## config.mk

```make
export PLATFORM = ihp-sg13g2
export DESIGN_NAME = db_ram_1p_ctrl
export DESIGN_NICKNAME = d
export VERILOG_FILES = /design/src/rtl/db_ram_1p_ctrl.sv
export SDC_FILE = /design/constraint.sdc
export NUM_CORES = 1
export LEC_CHECK = 0
export ABC_AREA = 0
export BUFFER_PORTS_ARGS = -buffer_cell sg13g2_buf_2
export CORE_MARGIN = 24
export CORE_UTILIZATION = 30
export CTS_CLUSTER_SIZE = 8
export DETAILED_ROUTE_END_ITERATION = 10
export HOLD_SLACK_MARGIN = 0.02
export PLACE_DENSITY = 0.6
export REMOVE_ABC_BUFFERS = 1
export SLEW_MARGIN = 20
export SYNTH_ARGS = -nofsm -noshare
export SYNTH_HDL_FRONTEND = slang
export SYNTH_SLANG_ARGS = --single-unit
```

## constraint.sdc

```tcl
create_clock -name clk -period 1.1 [get_ports clk]
set_input_delay 0.165 -clock clk [delete_from_list [all_inputs] [get_ports clk]]
set_output_delay 0.165 -clock clk [all_outputs]
set_load 0.03 [all_outputs]
```

## src/rtl/db_ram_1p_ctrl.sv

```systemverilog
// Single-port pixel SRAM initiator: arbitrates writes and reads onto one RAM port and
// returns read data through a credit-guarded response FIFO. Define DB_RAM_CTRL_RR_EN for round-robin.
module db_ram_1p_ctrl #(
  parameter int ADDR_WIDTH = 11,
  parameter int WORD_WIDTH = 20,
  parameter int RSP_DEPTH  = 2
) (
  input  logic                  clk,
  input  logic                  rst,
  input  logic                  wr_val_i,
  output logic                  wr_rdy_o,
  input  logic [ADDR_WIDTH-1:0] wr_addr_i,
  input  logic [WORD_WIDTH-1:0] wr_dat_i,
  input  logic                  rd_val_i,
  output logic                  rd_rdy_o,
  input  logic [ADDR_WIDTH-1:0] rd_addr_i,
  output logic                  rsp_val_o,
  input  logic                  rsp_rdy_i,
  output logic [WORD_WIDTH-1:0] rsp_dat_o,
  output logic                  ram_cen_o,
  output logic                  ram_oen_o,
  output logic                  ram_wen_o,
  output logic [ADDR_WIDTH-1:0] ram_addr_o,
  output logic [WORD_WIDTH-1:0] ram_dat_o,
  input  logic [WORD_WIDTH-1:0] ram_dat_i
);
  localparam int PTR_W = (RSP_DEPTH > 1) ? $clog2(RSP_DEPTH) : 1;
  localparam int CNT_W = $clog2(RSP_DEPTH + 1);
  localparam logic [CNT_W:0] DEPTH_L = (CNT_W + 1)'(RSP_DEPTH);

  logic [WORD_WIDTH-1:0] mem_q [RSP_DEPTH];
  logic [PTR_W-1:0]      wr_ptr_q, wr_ptr_d;
  logic [PTR_W-1:0]      rd_ptr_q, rd_ptr_d;
  logic [CNT_W-1:0]      cnt_q, cnt_d;
  logic                  inflight_q;
  logic [CNT_W:0]        occ_s;
  logic                  push_s, pop_s, space_ok_s;
  logic                  wr_fire_s, rd_fire_s;

  function automatic logic [PTR_W-1:0] ptr_inc(input logic [PTR_W-1:0] p);
    if (p == PTR_W'(RSP_DEPTH - 1)) begin
      return {PTR_W{1'b0}};
    end else begin
      return p + PTR_W'(1);
    end
  endfunction

  // An outstanding read already owns a FIFO slot; a pop this cycle frees one.
  assign pop_s      = rsp_val_o & rsp_rdy_i;
  assign push_s     = inflight_q;
  assign occ_s      = {1'b0, cnt_q} + {{CNT_W{1'b0}}, inflight_q};
  assign space_ok_s = (occ_s < DEPTH_L) | pop_s;

`ifdef DB_RAM_CTRL_RR_EN
  logic last_rd_q;

  always_comb begin
    wr_rdy_o = 1'b0;
    rd_rdy_o = 1'b0;
    if (rst) begin
      wr_rdy_o = 1'b0;
      rd_rdy_o = 1'b0;
    end else if (wr_val_i && rd_val_i && space_ok_s) begin
      wr_rdy_o = last_rd_q;
      rd_rdy_o = ~last_rd_q;
    end else begin
      wr_rdy_o = 1'b1;
      rd_rdy_o = ~wr_val_i & space_ok_s;
    end
  end

  always_ff @(posedge clk) begin
    if (rst) begin
      last_rd_q <= 1'b0;
    end else if (wr_fire_s || rd_fire_s) begin
      last_rd_q <= rd_fire_s;
    end else begin
      last_rd_q <= last_rd_q;
    end
  end
`else
  assign wr_rdy_o = ~rst;
  assign rd_rdy_o = ~rst & ~wr_val_i & space_ok_s;
`endif

  assign wr_fire_s  = wr_val_i & wr_rdy_o;
  assign rd_fire_s  = rd_val_i & rd_rdy_o;

  assign ram_cen_o  = ~(wr_fire_s | rd_fire_s);
  assign ram_wen_o  = ~wr_fire_s;
  assign ram_addr_o = wr_fire_s ? wr_addr_i : rd_addr_i;
  assign ram_dat_o  = wr_dat_i;
  assign ram_oen_o  = rst;

  assign rsp_val_o  = (cnt_q != {CNT_W{1'b0}});
  assign rsp_dat_o  = mem_q[rd_ptr_q];

  always_comb begin
    wr_ptr_d = wr_ptr_q;
    rd_ptr_d = rd_ptr_q;
    cnt_d    = cnt_q;
    if (push_s) begin
      wr_ptr_d = ptr_inc(wr_ptr_q);
    end else begin
      wr_ptr_d = wr_ptr_q;
    end
    if (pop_s) begin
      rd_ptr_d = ptr_inc(rd_ptr_q);
    end else begin
      rd_ptr_d = rd_ptr_q;
    end
    case ({push_s, pop_s})
      2'b10:   cnt_d = cnt_q + CNT_W'(1);
      2'b01:   cnt_d = cnt_q - CNT_W'(1);
      default: cnt_d = cnt_q;
    endcase
  end

  // Reset drops any read still in flight along with the queued responses.
  always_ff @(posedge clk) begin
    if (rst) begin
      inflight_q <= 1'b0;
      wr_ptr_q   <= {PTR_W{1'b0}};
      rd_ptr_q   <= {PTR_W{1'b0}};
      cnt_q      <= {CNT_W{1'b0}};
    end else begin
      inflight_q <= rd_fire_s;
      wr_ptr_q   <= wr_ptr_d;
      rd_ptr_q   <= rd_ptr_d;
      cnt_q      <= cnt_d;
    end
  end

  always_ff @(posedge clk) begin
    if (push_s && !rst) begin
      mem_q[wr_ptr_q] <= ram_dat_i;
    end
  end

endmodule
```

Word-level counts from Yosys, hierarchy flattened:

Memories as Yosys holds them, arrays and structs flattened. A register that Yosys moved wholly into a read port is not among the register bits.
Cells that the tools add are included.
Widths: inputs -> output; s select.

* memories: 1
* flip-flop bits (word level): 5
* bits in writable memories: 40
* output and inout bits: 57
* logic and storage cells: 36
* bits of input ports: 67

* reduce and logical (&&, ||, !) cells: 4
* $add $sub $neg: 5
* multiplexer cells: 8
* order comparisons: 1
* equal/unequal tests: 2
* bitwise logic cells: 11

Memory list
* mem_q: words 2, bits a word 20, read ports 1, clocked after memory_dff 1, wr ports 1, RTL line 31 `logic [WORD_WIDTH-1:0] mem_q [RSP_DEPTH];`

Operators by type and width (number)
* $mux 11: 1
* $mux 1: 6
* $and 1x1->1: 5
* $not 1->1: 4
* $pmux 2 s2: 1
* $reduce_bool 2->1: 2
* $add 2x1->3: 1
* $lt 3x2->1 const B: 1
* $add 1x1->1 const B: 2
* $add 2x1->2 const B: 1
* $eq 2x1->1 const B: 1
* $eq 2x2->1 const B: 1
* $or 1x1->1: 2
* $sub 2x1->2 const B: 1
* $logic_and 1x1->1: 1
* $logic_not 1->1: 1

Longest topological paths before layout:

Gate-level depths: netlist of the first run.

* word-level depth: 7
* depth in mapped cells: 5
* mapped depth without buffers: 3

Worst setup path after synthesis of the first run:

OpenSTA, ideal clock, no wires.

* path kind: input port to output port
* start point: in rst
* end point: out ram_cen_o
* arrival: 0.872 ns
* cell stages on the path: 4
* path buffers: 1
* path slack: 0.063 ns
* data required time: 0.935 ns
* cells stage by stage: buf_8 or2_1 a21oi_1 a21oi_1

* longest elaborated chain between the ends: 6
* elaborated cells on any way between the ends: 7
* those cells by class: bitwise: 7

Ends and longest elaborated chain
* from (decl): RTL line 9 `input logic rst,`
* $not 1->1: RTL line 83 `assign rd_rdy_o = ~rst & ~wr_val_i & space_ok_s;`
* $and 1x1->1 (2 in series): RTL line 83
* via rd_rdy_o: RTL line 15 `output logic rd_rdy_o,`
* $and 1x1->1: RTL line 87 `assign rd_fire_s = rd_val_i & rd_rdy_o;`
* $or 1x1->1: RTL line 89 `assign ram_cen_o = ~(wr_fire_s | rd_fire_s);`
* $not 1->1: RTL line 89
* to (decl): RTL line 20 `output logic ram_cen_o,`

The timed path passes the listed nets, and every way through them passes these cells.

==> results of run 1 <==
## layout make-up
class / instances / area, um2 / share of cell area [%]
repair buffers: 102 / 1000 / 18.8
tie cells: 46 / 334 / 6.28
flip-flops and latches: 46 / 2260 / 42.5
clock buffers: 9 / 131 / 2.46
clock inverters: 2 / 10.9 / 0.205
inverters: 3 / 16.3 / 0.307
multi-input cells: 97 / 1560 / 29.4
## cell usage after synthesis
master	count
nor2_1	5
o21ai_1	1
mux2_1	72
tiehi	1
xnor2_1	1
and2_1	1
buf_1	23
or2_1	2
nor2b_1	2
nand2b_1	1
nand2_1	1
a21oi_1	4
nor4_1	1
nor2b_2	3
buf_2	1
xor2_1	1
buf_4	2
a21o_1	1
dfrbpq_1	46
and3_1	1
buf_8	3
inv_1	3
## state kept, by name, summed over array words and instances (netlist names), named ones only
name and cells:
rd_ptr_q 1, cnt_q 2, wr_ptr_q 1, mem_q 40, inflight_q 1
## power by group through the flow
stage               clock (mW)  sequential [mW]  combinational (mW)
finish                   0.677             2.74               0.844
global route             0.778             2.76               0.913
CTS                      0.711             2.74               0.838
detailed placement           0             2.76               0.831
global placement             0             2.76               0.827
floorplan                    0             2.74               0.542
## kinds of logic (layout without fill, tap and decap cells)
group | after synthesis | in the layout | synth area share (%)
flip-flops | 46 | 46 | 54.9
multiplexers | 72 | 72 | 31.8
other | 1 | 46 | 0.177
AO/OA/AOI/OAI | 6 | 6 | 1.41
XOR/XNOR | 2 | 2 | 0.707
buffers and inverters | 32 | 116 | 7.11
AND/OR/NAND/NOR | 17 | 17 | 3.89
## layer usage
metal   global-route usage [%]  share of wire (%)
Metal2                    8.76                 43
Metal3                    8.66                 57
Metal4                       0                  0
Metal5                       0                  0
## metrics by stage
| step | cell area, um2 | setup slack [ps] | power [mW] |
|---|---|---|---|
| after floorplan | 4160 | -47.8 | 3.28 |
| after global placement | 5040 | 103 | 3.59 |
| after detailed placement | 5040 | 86.2 | 3.59 |
| after CTS | 5200 | -19.6 | 4.28 |
| after global routing | 5320 | -11.1 | 4.45 |
| final | 5320 | 65.1 | 4.26 |
## repair_timing
item / in CTS / in global routing
endpoints found under the setup margin: 20 / 21
resized for setup: 7 / 13
setup buffers: 0 / 6
## final timing paths
kind                                   from      endpoint  slack [ps]  depth (start not counted)
worst max register to register   inflight_q   mem_q[1][3]         100                          4
worst max-delay path              flip-flop  rsp_dat_o[8]          70                          3
worst min register to register  mem_q[0][5]   mem_q[0][5]         320                          1
worst min-delay path               rd_val_i    inflight_q         100                          2
==> results.md, run 1 <==
- Status: finished clean
- Top cells by area, synth: dfrbpq_1, mux2_1, buf_1
- Switch share: 20.5%
- Final-stage net count: 372
- Synthesized area: 4110 um2
- CP max stage delay: between 200 and 250 ps
- Syn_area_per_cell: 23.3 um2
- HPWL after detailed placement: between 6000 and 7000 um
- Post-Route Skew: between 6 and 7 ps
- Via-per-instance ratio: 5.02
- FF+latch count, synth: 46
- Sequential area share after synthesis: 54.9%
- Die Y-Extent: 165 um
- Metal3 WL: 4900 um
- Area growth syn-to-layout: 29.5%
- Clock share of power: 15.9%
- Hold Fails Final Rpt: 0
- CTS Buffer Depth: 2
- Slew margin rel.: ~91%
- Pwr/cell area: 801 nW/um2
- P_sw: 0.873 mW
- Clock sinks: 46
- Synth warn: 1
- Metal4 Wirelength: 0 um
- Final min period: 1030 ps
- Initial antenna violation count: 0
- CTS H-tree lvls: 3
- Buffers added on ports: 83
- CTS tree: done
- Final Wtd Congestion: 0.595
- Lkg Pwr: 527 nW
- Diodes inserted: 0
- Post-synth top area share: 54.9%
- Ports: 124
- TritonCTS Buffers: 9
- Core area: 13200 um2
- Worst path top cell family by delay: flip-flops
- Critical path start-end classification: reg -> out
- Cts hold-fix bufs: 0
- Crit path buf inv count: 2
- Die W: 165 um
- Critical Path, Cell by Cell: buf_4 -> mux2_1 -> buf_2
- Clock Tree Root: buf_4
- Clk slew on worst S/H paths: 50 ps
- Max_cap viols: 0
- Wirelength per Cell: 28.3 um
- Flop pwr share: 64.3%
- Std-Cell Rows: 30
- Netlist cell types: 22
- Max Clock Freq: just under 1000 MHz
- DRC Markers: 0
- Critical Path RT: 940 ps
- Pins over their fanout limit: 0
- Power share of the combinational group: 19.8%
- Commonest non-fill, non-tap cell in the layout: buf_2
- ANT nets after route: 0
- Maximum vdd drop: slightly above 0.007 V
- Die footprint: 27200 um2
- Vias: roughly 1500
- First-pass GRT wire length: 12500 um
- Max Slew Vio Count: 0
- Tapcells: 0
- Vias in the first global route: 1783
- # fillers: about 810
- Setup TNS: 0 ps
- Critical path arrival: 870 ps
- Cell taking the most area after synthesis: dfrbpq_1
- Metal2 wire length: 3720 um
- Overall routed net length: between 8000 and 9000 um
- Initial core utilization: a little under a third
- Core Util, Final: 40.2%
- Worst slew pin tran: 220 ps
- Tcrit/Tclk final: 94.1%
- Worst skew pair latency: 230 ps
- Slowest cell on crit path: dfrbpq_2
- Remaining Overflow, GRT: 0
- P_int: around 3.4 mW
- Critical path endpoint category: output port
- Worst-path maximum fanout: 4
- Most frequent cells in the layout: buf_2, mux2_1, tiehi
- RSZ-0062 raised after global routing: yes
- Total Routing Usage GR: 4.37%
- Cells after Synth: about 180
- Largest net degree at the start of global routing: 9
- Fraction of layout cells with a size suffix above 1: 36.1%
- Startpoint types: flip-flop
- Worst hold slack: 95.9 ps
- Layout Cells excl Fill: just over 300
- Final setup viols: 0
- 1st-iter DRT viols: 57
- Dpl cells: 289
- TritonRoute pass-1 iters: 3
- Worst min-delay path class: in -> reg
Note: power is estimated with default switching activity, not from simulation.
==> run 2: changes to the inputs <==
--- a/config.mk
+++ b/config.mk
@@ -7,6 +7,7 @@
 export LEC_CHECK = 0
 export ABC_AREA = 0
 export BUFFER_PORTS_ARGS = -buffer_cell sg13g2_buf_2
+export CORE_ASPECT_RATIO = 1.2
 export CORE_MARGIN = 24
 export CORE_UTILIZATION = 30
 export CTS_CLUSTER_SIZE = 8
==> run 2 against run 1 <==
Worst setup slack worse by 24 ps. First-iteration DRC count is 35% lower. Non-clock buffer count is 5 lower. Total power is 0.94% lower. Cell area is 1.9% lower. Sequential power hardly changed. Clock-buffer cell count stayed put. Register-to-register slack better by 40 ps. Clock power is 2% lower. Critical path type unchanged. Largest power group unchanged.
==> results.md, run 2 (same netlist as run 1, synthesis figures left out) <==
- Status: finished clean
- Worst hold slack: 92.2 ps (-3.74 ps)
- Setup ws final: 40.8 ps (-24.3 ps)
- Worst-path maximum fanout: 6 (+2)
- First-pass GRT wire length: 12700 um (+1.6%)
- Lkg Pwr: 527 nW (+0.16%)
- Hold Path Sink: inflight_q
- Area growth syn-to-layout: 27.0%
- Max Slew Vio Count: 0 (unchanged)
- DRC Markers: 0 (unchanged)
- Pwr/cell area: 809 nW/um2 (+0.99%)
- TritonCTS Buffers: 9 (unchanged)
- Ports: 124 (unchanged)
- Dpl cells: 288 (-0.35%)
- CTS tree: done
- Slew margin rel.: 90.6% (-0.60 points)
- Critical path endpoint category: output port
- TritonRoute pass-1 iters: 4 (+1)
- Initial antenna violation count: 0 (unchanged)
- Reg2reg path depth: 4 (unchanged)
- Top flop regs: mem_q x40, cnt_q x2
- Diodes inserted: 0 (unchanged)
- Final min period: 1060 ps (+24.3 ps)
- Overall routed net length: 8350 um (-3.2%)
- Max reg flops: 40 (unchanged)
- Critical path start-end classification: reg -> out
- Hold Path Origin: rd_val_i
- Layout Cells excl Fill: 300 (-1.6%)
- 1st-iter DRT viols: 37 (-35%)
- Vias in the first global route: 1787 (+0.22%)
- Remaining Overflow, GRT: 0 (unchanged)
- Buffers added on ports: 83 (unchanged)
- Register Area: 2260 um2 (unchanged)
- Max_cap viols: 0 (unchanged)
- RSZ-0062 raised after global routing: yes
- Worst min-delay path class: in -> reg
- Post-Route Skew: 2.49 ps (-3.96 ps)
- Tapcells: 0 (unchanged)
- Std-Cell Rows: 33 (+10%)
- Total Power: 4.22 mW (-0.94%)
- Pins over their fanout limit: 0 (unchanged)
- Die Y-Extent: 176 um (+6.8%)
- Clock sinks: 46 (unchanged)
- Initial core utilization: 30.9% (-0.15 points)
- Final-stage net count: 367 (-1.3%)
- Reg2reg start: inflight_q
- Clock Tree Root: buf_4
- Total Routing Usage GR: 4.34% (-0.023 points)
- Largest net degree at the start of global routing: 9 (unchanged)
- HPWL after detailed placement: 6830 um (-0.74%)
- Cts hold-fix bufs: 0 (unchanged)
- Tcrit/Tclk final: 96.3% (+2.2 points)
- Die W: 155 um (-6.2%)
- Critical path arrival: 890 ps (+20 ps)
- Wirelength per Cell: 27.8 um (-1.6%)
- Worst R2R End: mem_q[0][5]
- Top reg by flops: mem_q
- Via-per-instance ratio: 4.98 (-0.73%)
- CTS Buffer Depth: 2 (unchanged)
- Max Clock Freq: 944 MHz (-2.3%)
- Setup TNS: 0 ps (unchanged)
- Worst slew pin tran: 235 ps (+14.9 ps)
- Maximum vdd drop: 0.00735 V (+1.7%)
- # fillers: 848 (+5.1%)
- Worst skew pair latency: 230 ps (about the same)
- R2R setup slack: 140 ps (+40 ps)
- Area of the multi-input gates: 1560 um2 (-0.35%)
- Hold Fails Final Rpt: 0 (unchanged)
- Core area: 13300 um2 (+0.49%)
- Commonest non-fill, non-tap cell in the layout: buf_2
- Startpoint types: flip-flop
- Fraction of layout cells with a size suffix above 1: 35.7% (-0.40 points)
- Critical Path RT: 940 ps (about the same)
- Worst Hold Path Cells: 2 (unchanged)
- CTS H-tree lvls: 3 (unchanged)
- Most frequent cells in the layout: buf_2, mux2_1, tiehi
- Worst slack, placed: 112 ps (+25.6 ps)
- ANT nets after route: 0 (unchanged)
- Die footprint: 27300 um2 (+0.17%)
- Vias: 1494 (-2.4%)
- Final setup viols: 0 (unchanged)
- Clk slew on worst S/H paths: 50 ps (about the same)
- Final Wtd Congestion: 0.593 (-0.32%)
## run 2: stage by stage
stage          cell area (um2)  utilization, %
2_1_floorplan             4160               -
3_3_place_gp              5040            37.9
3_5_place_dp              5040            37.9
4_1_cts                   5190            39.0
5_1_grt                   5210            39.2
6_report                  5210            39.2
## run 2: per-layer routing
layer / track usage [%] / vias to the layer above / routed length [um]
Metal1: - / 827 / -
Metal2: 8.98 / 667 / 3950
Metal3: 8.39 / 0 / 4400
Metal4: 0 / 0 / 0
Metal5: 0 / - / 0
## run 2: cell type report
cell class / count / share of cell area, %
clock inverter: 2 / 0.209
timing repair buffer: 97 / 17.3
tie: 46 / 6.40
clock buffer: 9 / 2.51
sequential: 46 / 43.4
inverter: 3 / 0.313
multi-input combinational: 97 / 29.9
## run 2: power breakdown
part	switching, mW	internal (mW)
Sequential	0.0928	2.64
Clock	0.357	0.306
Combinational	0.400	0.417
## run 2: repair_timing
action,in CTS,in global routing
endpoints found under the setup margin,20,24
resized for setup,2,4
setup buffers,0,2
## run 2: worst max path at each step
stage          slack [ps]       start             to
6_report               40   flip-flop  rsp_dat_o[12]
2_1_floorplan         -50  inflight_q    mem_q[1][0]
4_1_cts                -1   flip-flop  rsp_dat_o[12]
3_3_place_gp          130    wr_val_i  ram_addr_o[7]
3_5_place_dp          110    wr_val_i  ram_addr_o[4]
5_1_grt               -30   flip-flop  rsp_dat_o[12]
## run 2: critical path: stages, from the launching register on
cell and delay (ps):
dfrbpq_2 230, buf_4 140, mux2_1 180, buf_2 120
==> run 3: changes to the inputs <==
--- a/config.mk
+++ b/config.mk
@@ -9,11 +9,11 @@
 export BUFFER_PORTS_ARGS = -buffer_cell sg13g2_buf_2
 export CORE_ASPECT_RATIO = 1.2
 export CORE_MARGIN = 24
-export CORE_UTILIZATION = 30
+export CORE_UTILIZATION = 47
 export CTS_CLUSTER_SIZE = 8
 export DETAILED_ROUTE_END_ITERATION = 10
 export HOLD_SLACK_MARGIN = 0.02
-export PLACE_DENSITY = 0.6
+export PLACE_DENSITY = 0.86
 export REMOVE_ABC_BUFFERS = 1
 export SLEW_MARGIN = 20
 export SYNTH_ARGS = -nofsm -noshare
==> run 3 against run 2 <==
Global-route usage is 1.4 points higher. Cell count stayed put. Clock power is 2% lower. Total power hardly changed. Non-clock buffer count stayed put. Utilization is 23 points higher. Fmax is 0.16% higher. Largest cell class unchanged. Critical path type unchanged. Largest power group unchanged. Combinational power is 0.7% higher. Flip-flop and latch count stayed put. Critical endpoint is now rsp_dat_o[14].
==> results.md, run 3 (same netlist as run 1, synthesis figures left out) <==
- Setup TNS: 0 ps (unchanged)
- Routing usage on Metal3: 11.0% (+2.7 points)
- Largest net degree at the start of global routing: 9 (unchanged)
- Slew margin rel.: 92.5% (+1.9 points)
- R2R setup slack: 120 ps (-20 ps)
- Top flop regs: mem_q x40, cnt_q x2
- Die footprint: 20100 um2 (-26%)
- Register Area: 2260 um2 (about the same)
- Lkg Pwr: 231 nW (-56%)
- Clock Tree Root: buf_4
- Worst-path maximum fanout: 7 (+1)
- Commonest non-fill, non-tap cell in the layout: buf_2
- Core Util, Final: 62.6% (+23 points)
- Worst min-delay path class: in -> reg
- Slowest cell on crit path: dfrbpq_2
- Die W: 133 um (-14%)
- 1st-iter DRT viols: 33 (-11%)
- Ports: 124 (unchanged)
- Cts hold-fix bufs: 0 (unchanged)
- Total Power: 4.22 mW (about the same)
- Overall routed net length: 8260 um (-1.1%)
- Buffers added on ports: 83 (unchanged)
- Std-Cell Rows: 26 (-21%)
- Most frequent cells in the layout: buf_2, mux2_1, tiehi
- Tcrit/Tclk final: 96.1% (-0.16 points)
- Area growth syn-to-layout: 27.2%
- Post-Route Skew: 3.22 ps (+0.734 ps)
- Wirelength per Cell: 27.5 um (-1.1%)
- CTS tree: done
- Pwr/cell area: 808 nW/um2 (-0.12%)
- Remaining Overflow, GRT: 0 (unchanged)
- Max_cap viols: 0 (unchanged)
- Top reg by flops: mem_q
- Pins over their fanout limit: 0 (unchanged)
- ANT nets after route: 0 (unchanged)
- # fillers: 411 (-52%)
- Critical Path, Cell by Cell: buf_4 -> mux2_1 -> buf_2
- Final setup viols: 0 (unchanged)
- Critical path start-end classification: reg -> out
- RSZ-0062 raised after global routing: yes
- Grt peak-use layer: Metal2
- Initial antenna violation count: 0 (unchanged)
- Startpoint types: flip-flop
- Total Routing Usage GR: 5.78% (+1.4 points)
- Max Slew Vio Count: 0 (unchanged)
- GR Layer Usage Metal2: 12.1% (+3.2 points)
- First-pass GRT wire length: 12200 um (-3.5%)
- Diodes inserted: 0 (unchanged)
- Fraction of layout cells with a size suffix above 1: 35.0% (-0.67 points)
- Max Clock Freq: 946 MHz (+0.16%)
- Vias: 1494 (unchanged)
- DRC Markers: 0 (unchanged)
- Maximum vdd drop: 0.00469 V (-36%)
- Vias in the first global route: 1818 (+1.7%)
- Clock sinks: 46 (unchanged)
- Final-stage net count: 367 (unchanged)
- Critical Path RT: 940 ps (about the same)
- Critical path endpoint category: output port
- Worst skew pair latency: 220 ps (about the same)
- Critical path arrival: 890 ps (about the same)
- CTS Buffer Depth: 2 (unchanged)
- Crit path buf inv count: 2 (unchanged)
- Via-per-instance ratio: 4.98 (unchanged)
- CP max stage delay: 230 ps (about the same)
- Core area: 8350 um2 (-37%)
- Max reg flops: 40 (unchanged)
- CTS H-tree lvls: 3 (unchanged)
- Worst path top cell family by delay: buffers and inverters
- Initial core utilization: 49.2% (+18 points)
- Worst slew pin tran: 188 ps (-47.6 ps)
- HPWL after detailed placement: 6960 um (+2.0%)
- Final min period: 1060 ps (-1.71 ps)
- Hold Fails Final Rpt: 0 (unchanged)
- Die Y-Extent: 150 um (-15%)
- Worst hold slack: 102 ps (+9.94 ps)
- TritonCTS Buffers: 9 (unchanged)
- Area of the multi-input gates: 1560 um2 (+0.35%)
- Status: finished clean
- Clk slew on worst S/H paths: 40 ps (about the same)
- Tapcells: 0 (unchanged)
- Final Wtd Congestion: 0.609 (+2.7%)
- TritonRoute pass-1 iters: 4 (unchanged)
- Metal4 Track Usage GR: 0% (unchanged)
-- run 3: cell count changes in the layout (fill, tap and decap cells not counted) --
cell / before / now
buf_4: 13 / 12
dfrbpq_1: 42 / 43
dfrbpq_2: 4 / 3
buf_1: 7 / 9
a21oi_1: 3 / 2
a21oi_2: 1 / 2
buf_2: 85 / 83
buf_8: 1 / 2
-- run 3: path summary, 6_finish.rpt --
kind,startpoint,end,cells past startpoint
max reg2reg,inflight_q,mem_q[0][5],4
min reg2reg,mem_q[1][18],mem_q[1][18],1
max,flip-flop,rsp_dat_o[14],3
min,rd_val_i,inflight_q,2
-- run 3: area by class of cell --
cell class                 instances  share of cell area (%)
inverter                           3                   0.313
tie                               46                    6.39
sequential                        46                    43.2
timing repair buffer              97                    17.4
clock buffer                       9                    2.50
multi-input combinational         97                    29.9
clock inverter                     2                   0.208
-- run 3: power breakdown --
part	total (mW)	internal, mW	switching (mW)
Clock	0.652	0.306	0.346
Combinational	0.823	0.419	0.404
Sequential	2.74	2.64	0.0990
-- run 3: per-stage QoR --
step	setup slack [ps]	std cells	instance area, um2
after floorplan	-47.8	192	4160
after global placement	119	289	5040
after detailed placement	88.9	289	5040
after CTS	3.56	300	5190
after global routing	-28.1	300	5220
final	42.5	300	5220
-- run 3: repair_timing --
item | CTS | global route
pin swaps | 0 | 1
setup buffers | 0 | 0
endpoints found under the setup margin | 18 | 19
resized for setup | 4 | 5
-- run 3: routing by layer --
layer,share of wire [%],wire length [um]
Metal5,0,0
Metal4,0.085,7
Metal3,53,4350
Metal2,47,3910
